<file path="config.mk">
export PLATFORM = ihp-sg13g2
export DESIGN_NAME = pulse_freq_counter_flat
export DESIGN_NICKNAME = d
export VERILOG_FILES = /design/src/rtl/pulse_freq_counter_if.sv /design/src/rtl/pulse_freq_counter.sv /design/src/flat_wrapper.sv
export SDC_FILE = /design/constraint.sdc
export NUM_CORES = 1
export LEC_CHECK = 0
export BUFFER_PORTS_ARGS = -buffer_cell sg13g2_buf_2
export CORE_MARGIN = 17
export CORE_UTILIZATION = 40
export CTS_BUF_LIST = sg13g2_buf_4 sg13g2_buf_8 sg13g2_buf_16
export DETAILED_ROUTE_END_ITERATION = 6
export SYNTH_ARGS = -nofsm -noshare
export SYNTH_HDL_FRONTEND = slang
export SYNTH_SLANG_ARGS = --single-unit
</file>
<file path="constraint.sdc">
create_clock -name clk -period 1.4 [get_ports clk]
set_input_delay 0.21 -clock clk [delete_from_list [all_inputs] [get_ports clk]]
set_output_delay 0.21 -clock clk [all_outputs]
set_load 0.02 [all_outputs]
</file>
<file path="src/rtl/pulse_freq_counter_if.sv">
// pulse_freq_counter_if: run control, raw pulse input and measurement result
// of the pulse frequency counter. The controller drives through master, the
// counter sits on slave.
interface pulse_freq_counter_if #(
    parameter int COUNT_WIDTH = 12
);
    logic                   enable;
    logic [2:0]             clk_config;
    logic                   input_pulse;
    logic [COUNT_WIDTH-1:0] edge_count;
    logic                   count_valid;
    logic                   overflow;

    modport master (
        output enable, clk_config, input_pulse,
        input  edge_count, count_valid, overflow
    );

    modport slave (
        input  enable, clk_config, input_pulse,
        output edge_count, count_valid, overflow
    );
endinterface

</file>
<file path="src/rtl/pulse_freq_counter.sv">
// pulse_freq_counter: counts rising edges of an asynchronous pulse over a gate
// window of 2^(BASE_SHIFT + clk_config) clock cycles and reports the count at
// the end of each window. One discarded window (SETTLE) precedes counting after
// enable or a clk_config change.
// Optional build macro PULSE_DEGLITCH_EN adds a 3-sample agreement filter after
// the synchronizer (rejects single-cycle glitches, edge latency 3 -> 5 clocks).
module pulse_freq_counter #(
    parameter int BASE_SHIFT  = 10,
    parameter int COUNT_WIDTH = 12
) (
    input  logic                clk,
    input  logic                rst_n,
    pulse_freq_counter_if.slave bus
);
    // Widest window is 2^(BASE_SHIFT+7); the counter only needs to reach its last index.
    localparam int WIN_W = BASE_SHIFT + 7;

    localparam logic [1:0] IDLE   = 2'd0;
    localparam logic [1:0] SETTLE = 2'd1;
    localparam logic [1:0] COUNT  = 2'd2;

    logic [1:0]             sync_q;
    logic                   cond;
    logic                   cond_q;
    logic                   rise_det;

    logic [1:0]             state;
    logic [2:0]             cfg_q;
    logic [WIN_W-1:0]       win_cnt;
    logic [COUNT_WIDTH-1:0] acc;
    logic                   ovf_acc;

    logic [WIN_W-1:0]       win_last;
    logic                   win_end;
    logic                   acc_full;
    logic [COUNT_WIDTH-1:0] acc_next;
    logic                   ovf_next;

    logic [COUNT_WIDTH-1:0] edge_count_q;
    logic                   count_valid_q;
    logic                   overflow_q;

    // Synchronize the raw pulse and keep the previous conditioned value for edge detection.
    always_ff @(posedge clk) begin
        if (!rst_n) begin
            sync_q <= '0;
            cond_q <= 1'b0;
        end else begin
            // NOTE: non-blocking assignments make every flop sample pre-edge values;
            // blocking ones here would collapse the two synchronizer stages into one.
            sync_q <= {sync_q[0], bus.input_pulse};
            cond_q <= cond;
        end
    end

`ifdef PULSE_DEGLITCH_EN
    logic [1:0] hist_q;

    // Two older synchronized samples; the filtered level only moves when all three agree.
    always_ff @(posedge clk) begin
        if (!rst_n) begin
            hist_q <= '0;
        end else begin
            hist_q <= {hist_q[0], sync_q[1]};
        end
    end

    // cond_q doubles as the filter state, so the filter costs exactly two extra clocks.
    assign cond = ((sync_q[1] == hist_q[0]) && (sync_q[1] == hist_q[1])) ? sync_q[1] : cond_q;
`else
    assign cond = sync_q[1];
`endif

    assign rise_det = cond & ~cond_q;

    // Window terminal detection and saturating next value of the edge accumulator.
    always_comb begin
        // NOTE: every signal of this block is assigned on every pass through it,
        // so none can hold a previous value and no latch is inferred.
        win_last = {WIN_W{1'b1}} >> (3'd7 - cfg_q);
        win_end  = (win_cnt == win_last);
        acc_full = &acc;
        acc_next = acc_full ? acc : acc + COUNT_WIDTH'(rise_det);
        ovf_next = ovf_acc | (acc_full & rise_det);
    end

    // Run-control FSM, window counter, accumulator and result registers.
    always_ff @(posedge clk) begin
        if (!rst_n) begin
            state         <= IDLE;
            cfg_q         <= '0;
            win_cnt       <= '0;
            acc           <= '0;
            ovf_acc       <= 1'b0;
            edge_count_q  <= '0;
            count_valid_q <= 1'b0;
            overflow_q    <= 1'b0;
        end else begin
            cfg_q         <= bus.clk_config;
            count_valid_q <= 1'b0;
            if (!bus.enable) begin
                state   <= IDLE;
                win_cnt <= '0;
                acc     <= '0;
                ovf_acc <= 1'b0;
            end else if ((state != IDLE) && (bus.clk_config != cfg_q)) begin
                // New gate length: abandon the current window and settle again.
                state   <= SETTLE;
                win_cnt <= '0;
                acc     <= '0;
                ovf_acc <= 1'b0;
            end else begin
                case (state)
                    IDLE: begin
                        state   <= SETTLE;
                        win_cnt <= '0;
                        acc     <= '0;
                        ovf_acc <= 1'b0;
                    end
                    SETTLE: begin
                        if (win_end) begin
                            state   <= COUNT;
                            win_cnt <= '0;
                        end else begin
                            win_cnt <= win_cnt + WIN_W'(1);
                        end
                    end
                    COUNT: begin
                        if (win_end) begin
                            // The terminal-cycle edge goes into this result; the next
                            // window's first edge is added on the following clock.
                            edge_count_q  <= acc_next;
                            overflow_q    <= ovf_next;
                            count_valid_q <= 1'b1;
                            acc           <= '0;
                            ovf_acc       <= 1'b0;
                            win_cnt       <= '0;
                        end else begin
                            acc     <= acc_next;
                            ovf_acc <= ovf_next;
                            win_cnt <= win_cnt + WIN_W'(1);
                        end
                    end
                    default: begin
                        state <= IDLE;
                    end
                endcase
            end
        end
    end

    assign bus.edge_count  = edge_count_q;
    assign bus.count_valid = count_valid_q;
    assign bus.overflow    = overflow_q;
endmodule
</file>
<file path="src/flat_wrapper.sv">
// flat-port wrapper written by rule: the top's interface ports become plain ports
module pulse_freq_counter_flat 
#(
    parameter int BASE_SHIFT  = 10,
    parameter int COUNT_WIDTH = 12
)
  (clk, rst_n, bus_enable, bus_clk_config, bus_input_pulse, bus_edge_count, bus_count_valid, bus_overflow);
  pulse_freq_counter_if #(.COUNT_WIDTH(COUNT_WIDTH)) bus_i ();
  input  logic clk;
  input  logic rst_n;
  input wire logic [$bits(bus_i.enable)-1:0] bus_enable;
  input wire logic [$bits(bus_i.clk_config)-1:0] bus_clk_config;
  input wire logic [$bits(bus_i.input_pulse)-1:0] bus_input_pulse;
  output wire logic [$bits(bus_i.edge_count)-1:0] bus_edge_count;
  output wire logic [$bits(bus_i.count_valid)-1:0] bus_count_valid;
  output wire logic [$bits(bus_i.overflow)-1:0] bus_overflow;
  assign bus_i.enable = bus_enable;
  assign bus_i.clk_config = bus_clk_config;
  assign bus_i.input_pulse = bus_input_pulse;
  assign bus_edge_count = bus_i.edge_count;
  assign bus_count_valid = bus_i.count_valid;
  assign bus_overflow = bus_i.overflow;
  pulse_freq_counter #(.BASE_SHIFT(BASE_SHIFT), .COUNT_WIDTH(COUNT_WIDTH)) u_core (.clk(clk), .rst_n(rst_n), .bus(bus_i));
endmodule
</file>
# Word level (Yosys, flattened, before mapping)
# Cells that the tools add are included.
# totals
ff_bits	52
out_inout_bits	14
wordCells	54
# classes
add_sub_neg	3
n_eq_ne	7
n_shift	1
mux	11
bitwise	8
n_reduce_logical	13
# ops
operator	count
$pmux W17 S2	1
$mux W12	2
$pmux W12 S2	1
$add A17 B1 Y17 const B	1
$eq A17 B17 Y1	1
$mux W17	1
$shr A17 B3 Y17 const A	1
$add A12 B1 Y12	1
$reduce_and A12 Y1	1
$pmux W2 S3	1
$reduce_and A2 Y1	3
$reduce_bool A2 Y1	3
$not A1 Y1	5
$ne A2 B1 Y1 const B	2
$reduce_and A4 Y1	1
$reduce_or A4 Y1	1
$mux W1	3
$ne A3 B1 Y1 const B	1
$ne A3 B3 Y1	1
$reduce_or A3 Y1	1
$sub A3 B3 Y3 const A	1
$and A1 B1 Y1	2
$eq A2 B1 Y1 const B	1
$eq A2 B2 Y1 const B	1
6 further kinds	6

# Depth between registers and ports, before layout
# Gate-level depths: netlist of run 1.
# depth
depth_word	6
mapped_depth	8

# Least setup slack after synthesis of run 1
# Ideal clock, no wire load.
# synth_timing
path_type	reg-to-reg
from	reg u_core.win_cnt[4]
to	reg u_core.edge_count_q[0], in the netlist u_core.bus.edge_count[0]
setup_time_ps	122
arrival_time_ps	1168
setup_slack_ps	111
stages_incl_launch_ff	9
n_path_buf	2
period_less_slack_ps	1289
path_cell_list	dfrbpq_1 nand4_1 or3_1 a221oi_1 nand4_1 buf_4 nor2_2 buf_8 o21ai_1
# synth_via
elab_chain_cells	2
# synth_rtl
item	line	text
start, declared	pulse_freq_counter.sv:29	logic [WIN_W-1:0] win_cnt;
start signal, assigned	pulse_freq_counter.sv:125	win_cnt <= win_cnt + WIN_W'(1);
start signal, assigned	pulse_freq_counter.sv:141	win_cnt <= win_cnt + WIN_W'(1);
$eq A17 B17 Y1	pulse_freq_counter.sv:81	win_end = (win_cnt == win_last);
$reduce_and A4 Y1 (no line)	-	
end signal, assigned	pulse_freq_counter.sv:132	edge_count_q <= acc_next;
end, declared	pulse_freq_counter.sv:39	logic [COUNT_WIDTH-1:0] edge_count_q;
# No other way between the ends.
# A chain may end at the register's enable or synchronous reset.

# Worst setup path in the final report of run 1
# layout_timing
from	reg u_core.win_cnt[6]
to	reg u_core.edge_count_q[5], in the netlist u_core.bus.edge_count[5]
# The elaborated chain is that of the path after synthesis.

==> metrics.md, run 1 <==
| Metric | Value |
|---|---|
| Maximum VDD drop | `5260 uV` |
| Critical Path End Type | `register` |
| Most frequent cells in the layout | `tiehi (52), dfrbpq_1 (50), buf_1 (38)` |
| Synth Instances | `335` |
| Worst Hold Class | `in -> reg` |
| DR WL/cell | `approximately 21 um` |
| Main flop type after synthesis | `dfrbpq_1` |
| Avg Cell Area, Syn | `between 15 and 20 um2` |
| Vias per inst | `5.82` |
| RSZ-0062 raised after global routing | `true` |
| Clock Tree Buf Depth | `2` |
| Gr usage total | `about 6%` |
| Hold Path Origin | `bus_input_pulse` |
| Largest net degree at the start of global routing | `9` |
| Worst Setup SP | `u_core.win_cnt[6]$_SDFFE_PP0P_` |
| H-tree levels | `3` |
| Mapped Area | `5270 um2` |
| Final Skew | `0.00579 ns` |
| Worst Hold Slack | `about 0.12 ns` |
| Drt pass-1 iters | `4` |
| Die Ht | `between 100 and 150 um` |
| Vias | `2,685` |
| Global-route wire length before repair | `~16,000 um` |
| Rel. slew slack | `between 80% and 90%` |
| Worst-Skew Late Latency | `0.23 ns` |
| Status | `complete, no violations` |
| Layout area overhead | `20.9%` |
| Setup-failing EPs final | `0` |
| Post-route ant nets | `0` |
| Ports | `21` |
| WL final | `between 9000 and 10,000 um` |
| Die X | `149 um` |
| Dpl hpwl | `7460 um` |
| Clock Root Buffer | `buf_4` |
| Nets | `~470` |
| Most common cell after layout, fill and taps aside | `tiehi` |
| Full die area | `around 22,000 um2` |
| CP arrival | `about 1.5 ns` |
| Final hold violation count | `0` |
| Netlist cell types | `33` |
| Initial antenna violation count | `0` |
| CP max FO | `8` |
| CORE AREA | `12,500 um2` |
| Yosys warning total | `1` |
| FF-to-FF Start | `u_core.win_cnt[6]$_SDFFE_PP0P_` |
| Routability congestion estimate | `roughly 0.48` |
| Worst slew pin tran | `between 0.2 and 0.3 ns` |
| CTS Buf Count | `9` |
| Grt total ovfl | `0` |
| Number of global-route vias before repair | `approximately 2.6k` |
| Final worst-path cycle share | `between 90% and 100%` |
| Port Buf Inserts | `20` |
| CTS tree | `done` |
| Final core area utilization | `about half` |
| Max-cap violation count | `0` |
| Leak | `between 400 and 500 nW` |
| Max-fanout violation count | `0` |
| Well Taps | `0` |
| Fmax | `~740 MHz` |
| Power density cells | `417 nW/um2` |
| Max Transition Viols Final | `0` |
| Tmin final | `~1.4 ns` |
| CTS sink count | `between 50 and 60` |
| Share of cells above drive strength 1 | `roughly an eighth` |
| FF+latch count, synth | `52` |
| Crit start category | `register` |
| Initial Util | `between 40 and 50%` |
| CP Class | `reg -> reg` |
| CP required | `approximately 1.5 ns` |
| Register area share after synthesis | `between 40% and 50%` |
| # DRC | `0` |
| CTS clock-pin slew for the worst setup and hold paths | `0.05 ns` |
| Number of diodes | `0` |
| DRT iter0 DRCs | `153` |
| Num rows | `29` |
-- repair_timing --
action,CTS,global route
pin swaps,2,21
setup buffers,2,4
resized for setup,3,17
hold buffers,0,0
setup endpoints to repair,18,32
cloned,0,0
endpoints found under the hold margin,0,0
-- power by group --
group | internal [mW] | switching [mW] | total (mW)
sequential | 2.01 | 0.00666 | 2.02
clock | 0.246 | 0.318 | 0.564
combinational | 0.0221 | 0.0515 | 0.0737
total | 2.28 | 0.376 | 2.65
-- synth_stat cells (2+ instances only) --
library cell	instances	share of area [%]
or3_1	2	0.48
a21oi_1	23	4.0
xor2_1	5	1.4
and2_1	11	1.9
a221oi_1	3	0.83
a22oi_1	9	1.9
xnor2_1	17	4.7
dfrbpq_1	52	48
nand4_1	18	3.7
nand2b_1	5	0.86
nand3b_1	3	0.72
nor3_1	9	1.6
buf_8	2	0.90
o21ai_1	36	6.2
nand3_1	20	3.4
buf_1	8	1.1
nor4_1	2	0.41
a21o_1	4	0.96
and3_1	4	0.96
nor2_1	26	3.6
nor2b_1	4	0.69
or4_1	3	0.83
nand2_1	36	5.0
nor4_2	3	1.2
and4_1	2	0.55
buf_2	2	0.34
inv_1	20	2.1
-- path summary, 6_finish.rpt --
| path | cells past startpoint | slack [ns] | end |
|---|---|---|---|
| hold / removal | 2 | 0.12 | u_core.sync_q[0]$_SDFF_PN0_ |
| hold reg to reg | 1 | 0.27 | u_core.sync_q[1]$_SDFF_PN0_ |
| setup / recovery | 8 | 0.04 | u_core.bus.edge_count[5]$_SDFFE_PN0P_ |
| setup reg to reg | 8 | 0.04 | u_core.bus.edge_count[5]$_SDFFE_PN0P_ |
-- layout make-up --
type | count | area, um2
Fill cell | 746 | 6150
Sequential cell | 52 | 2550
Multi-Input combinational cell | 249 | 2490
Timing Repair Buffer | 75 | 686
Tie cell | 52 | 377
Clock buffer | 9 | 131
Inverter | 20 | 109
Clock inverter | 4 | 21.8
-- sequential cells by signal, summed over array words and instances, names as in the netlist --
name and cells:
u_core.acc 12, u_core.bus.count_valid 1, u_core.bus.edge_count 12, u_core.bus.overflow 1, u_core.cfg_q 3, u_core.cond_q 1
u_core.ovf_acc 1, u_core.state 2, u_core.sync_q 2, u_core.win_cnt 17
-- critical path: stages (launching register included) --
cell	delay [ns]
dfrbpq_1	0.19
nand4_1	0.16
or3_1	0.21
a221oi_1	0.12
nand4_1	0.15
buf_2	0.13
nor2_2	0.10
buf_8	0.11
o21ai_1	0.06
-- layer usage --
layer,wire (um),GRT usage (%),up-vias,share of wire (%)
Metal5,0,0,-,0
Metal4,539,0,0,5.6
Metal3,3960,9.42,95,41
Metal2,5120,15.6,1175,53
Metal1,-,-,1415,-
-- cell families (layout without fill, tap and decap cells) --
family                 count (synthesis)  after routing  share of synthesized area [%]
AO/OA/AOI/OAI                         75             75                           13.8
XOR/XNOR                              22             22                           6.06
buffers and inverters                 33            108                           4.69
flip-flops                            52             52                           48.4
multiplexers                           1              1                          0.344
other                                  1             52                          0.138
AND/OR/NAND/NOR                      151            151                           26.6
-- metrics by stage --
step / power [mW] / cells / area (um2) / worst slack (ns) / TNS (ns)
after floorplan: 2.09 / 386 / 5640 / 0.111 / 0
after global placement: 2.11 / 442 / 6090 / 0.0000379 / 0
after detailed placement: 2.12 / 442 / 6090 / -0.0191 / -0.0412
after CTS: 2.68 / 457 / 6260 / 0.00184 / 0
after global routing: 2.74 / 461 / 6370 / -0.0693 / -0.763
final: 2.65 / 461 / 6370 / 0.0404 / 0
Note: power is estimated with default switching activity, not from simulation.
==> run 2, diff against run 1 <==
--- a/config.mk
+++ b/config.mk
@@ -6,10 +6,14 @@
 export NUM_CORES = 1
 export LEC_CHECK = 0
 export BUFFER_PORTS_ARGS = -buffer_cell sg13g2_buf_2
+export CELL_PAD_IN_SITES_DETAIL_PLACEMENT = 1
+export CELL_PAD_IN_SITES_GLOBAL_PLACEMENT = 2
 export CORE_MARGIN = 17
-export CORE_UTILIZATION = 40
+export CORE_UTILIZATION = 36
 export CTS_BUF_LIST = sg13g2_buf_4 sg13g2_buf_8 sg13g2_buf_16
+export CTS_CLUSTER_DIAMETER = 100
 export DETAILED_ROUTE_END_ITERATION = 6
+export PLACE_DENSITY = 0.83
 export SYNTH_ARGS = -nofsm -noshare
 export SYNTH_HDL_FRONTEND = slang
 export SYNTH_SLANG_ARGS = --single-unit
==> metrics.md, run 2 (same netlist as run 1, synthesis figures left out) <==
| Metric | Value |
|---|---|
| Status | `complete, but fails checks (was complete, no violations)` |
| Failing checks | `setup timing` |
| Largest Register | `u_core.win_cnt (unchanged)` |
| CP required | `1.52 ns (was 1.51 ns)` |
| Max-fanout violation count | `0 (unchanged)` |
| Max Transition Viols Final | `0 (unchanged)` |
| Number of diodes | `0 (unchanged)` |
| Well Taps | `0 (unchanged)` |
| Clock Tree Buf Depth | `2 (unchanged)` |
| CP Class | `reg -> reg (unchanged)` |
| Drt pass-1 iters | `4 (unchanged)` |
| Initial Util | `37.3% (was 42.1%)` |
| Max FFs per register | `17 (unchanged)` |
| Worst-Skew Late Latency | `0.24 ns (was 0.23 ns)` |
| Worst slew pin tran | `0.272 ns (was 0.265 ns)` |
| Number of global-route vias before repair | `2,809 (was 2,631)` |
| Critical Path End Type | `register (unchanged)` |
| Hold Buf Count CTS | `0 (unchanged)` |
| Setup slack after layout | `-0.0580 ns (was 0.0404 ns)` |
| Fill cells | `1,050 (was 746)` |
| Rel. slew slack | `89.1% (was 89.4%)` |
| Worst Hold Slack | `0.131 ns (was 0.125 ns)` |
| Vias per inst | `5.84 (was 5.82)` |
| Full die area | `24,000 um2 (was 22,100 um2)` |
| Post-route ant nets | `0 (unchanged)` |
| H-tree levels | `3 (unchanged)` |
| RSZ-0062 raised after global routing | `true (unchanged)` |
| Dpl hpwl | `8700 um (was 7460 um)` |
| Most common cell after layout, fill and taps aside | `buf_1 (was tiehi)` |
| Gr usage total | `6.42% (was 6.08%)` |
| CTS tree | `done (unchanged)` |
| Crit start category | `register (unchanged)` |
| CTS clock-pin slew for the worst setup and hold paths | `0.05 ns (about the same)` |
| Power density cells | `414 nW/um2 (was 417 nW/um2)` |
| Initial antenna violation count | `0 (unchanged)` |
| Port Buf Inserts | `20 (unchanged)` |
| Worst Hold Class | `in -> reg (unchanged)` |
| CTS Buf Count | `9 (unchanged)` |
| Max-cap violation count | `0 (unchanged)` |
| Ports | `21 (unchanged)` |
| WL final | `11,100 um (was 9610 um)` |
| Die X | `155 um (was 149 um)` |
| Share of cells above drive strength 1 | `11.3% (was 12.8%)` |
| CP max FO | `6 (was 8)` |
| Largest net degree at the start of global routing | `9 (unchanged)` |
| Num rows | `31 (was 29)` |
| Final hold violation count | `0 (unchanged)` |
| # DRC | `0 (unchanged)` |
| Final Skew | `0.00846 ns (was 0.00579 ns)` |
| CORE AREA | `14,100 um2 (was 12,500 um2)` |
| Global-route wire length before repair | `17,700 um (was 15,500 um)` |
| DRT iter0 DRCs | `189 (was 153)` |
| Layout area overhead | `22.6% (was 20.9%)` |
| Die Ht | `155 um (was 149 um)` |
| Final worst-path cycle share | `104% (was 97.1%)` |
| Nets | `482 (was 466)` |
| Tmin final | `1.46 ns (was 1.36 ns)` |
| Vias | `2,785 (was 2,685)` |
| DR WL/cell | `23.2 um (was 20.9 um)` |
| Grt total ovfl | `0 (unchanged)` |
| Routability congestion estimate | `0.449 (was 0.477)` |
| Most frequent cells in the layout | `buf_1 (61), tiehi (52), dfrbpq_1 (51) (was tiehi (52), dfrbpq_1 (50), buf_1 (38))` |
| Clock Root Buffer | `buf_4 (unchanged)` |
| CP arrival | `1.57 ns (was 1.47 ns)` |
| Fmax | `686 MHz (was 736 MHz)` |
| Worst slack at placement | `-0.0975 ns (was -0.0191 ns)` |
| Maximum VDD drop | `5680 uV (was 5260 uV)` |
| Leak | `451 nW (was 406 nW)` |
| CTS sink count | `52 (unchanged)` |
| Setup-failing EPs final | `16 (was 0)` |
## run 2: cell types whose count changed in the layout (fill, tap and decap cells not counted), sizes merged
cell	previous run	this run
buf	84	100
## run 2: report_power, final
part / total, mW / internal (mW) / switching (mW)
Sequential: 2.02 / 2.01 / 0.00704
Clock: 0.582 / 0.246 / 0.336
Combinational: 0.0774 / 0.0223 / 0.0551
## run 2: path summary, 6_finish.rpt
path	to	cells past startpoint	slack (ns)	start
hold / removal	u_core.sync_q[0]$_SDFF_PN0_	2	0.13	bus_input_pulse
setup reg to reg	u_core.state[0]$_SDFFE_PN0P_	9	-0.06	u_core.win_cnt[5]$_SDFFE_PP0P_
hold reg to reg	u_core.sync_q[1]$_SDFF_PN0_	1	0.26	u_core.sync_q[0]$_SDFF_PN0_
setup / recovery	u_core.state[0]$_SDFFE_PN0P_	9	-0.06	u_core.win_cnt[5]$_SDFFE_PP0P_
## run 2: critical path, stage by stage (launching register included)
cell,delay [ns]
dfrbpq_1,0.19
nand4_1,0.16
or3_1,0.19
buf_2,0.11
a221oi_1,0.09
nand4_1,0.19
buf_2,0.16
buf_1,0.08
o21ai_1,0.10
a21oi_1,0.08
## run 2: timing repair
| action | CTS | global route |
|---|---|---|
| gates resized for setup | 6 | 15 |
| pin swaps | 16 | 28 |
| setup buffers | 9 | 5 |
| endpoints found under the setup margin | 33 | 38 |
## run 2: metal layers
metal	track usage [%]	wire, um	share of wire, %	up-vias
Metal2	17.8	6460	58	1263
Metal1	-	-	-	1452
Metal3	8.85	4200	38	70
Metal5	0	0	0	-
Metal4	0.152	407	3.7	0
## run 2: layout make-up
cell class	instances	area, um2	share of cell area, %
sequential	52	2550	39.5
multi-input combinational	249	2510	38.8
timing repair buffer	91	764	11.8
tie	52	377	5.84
clock buffer	9	131	2.02
inverter	20	109	1.69
clock inverter	4	21.8	0.337
## run 2: through the flow
step	total power [mW]	cell area (um2)	utilization (%)	std cells	setup TNS, ns
final	2.68	6460	45.8	477	-0.247
after CTS	2.70	6370	45.1	476	-0.226
after global routing	2.79	6460	45.8	477	-3.68
after detailed placement	2.12	6140	43.5	454	-1.75
after floorplan	2.09	5640	-	386	0
after global placement	2.12	6140	43.5	454	-0.233
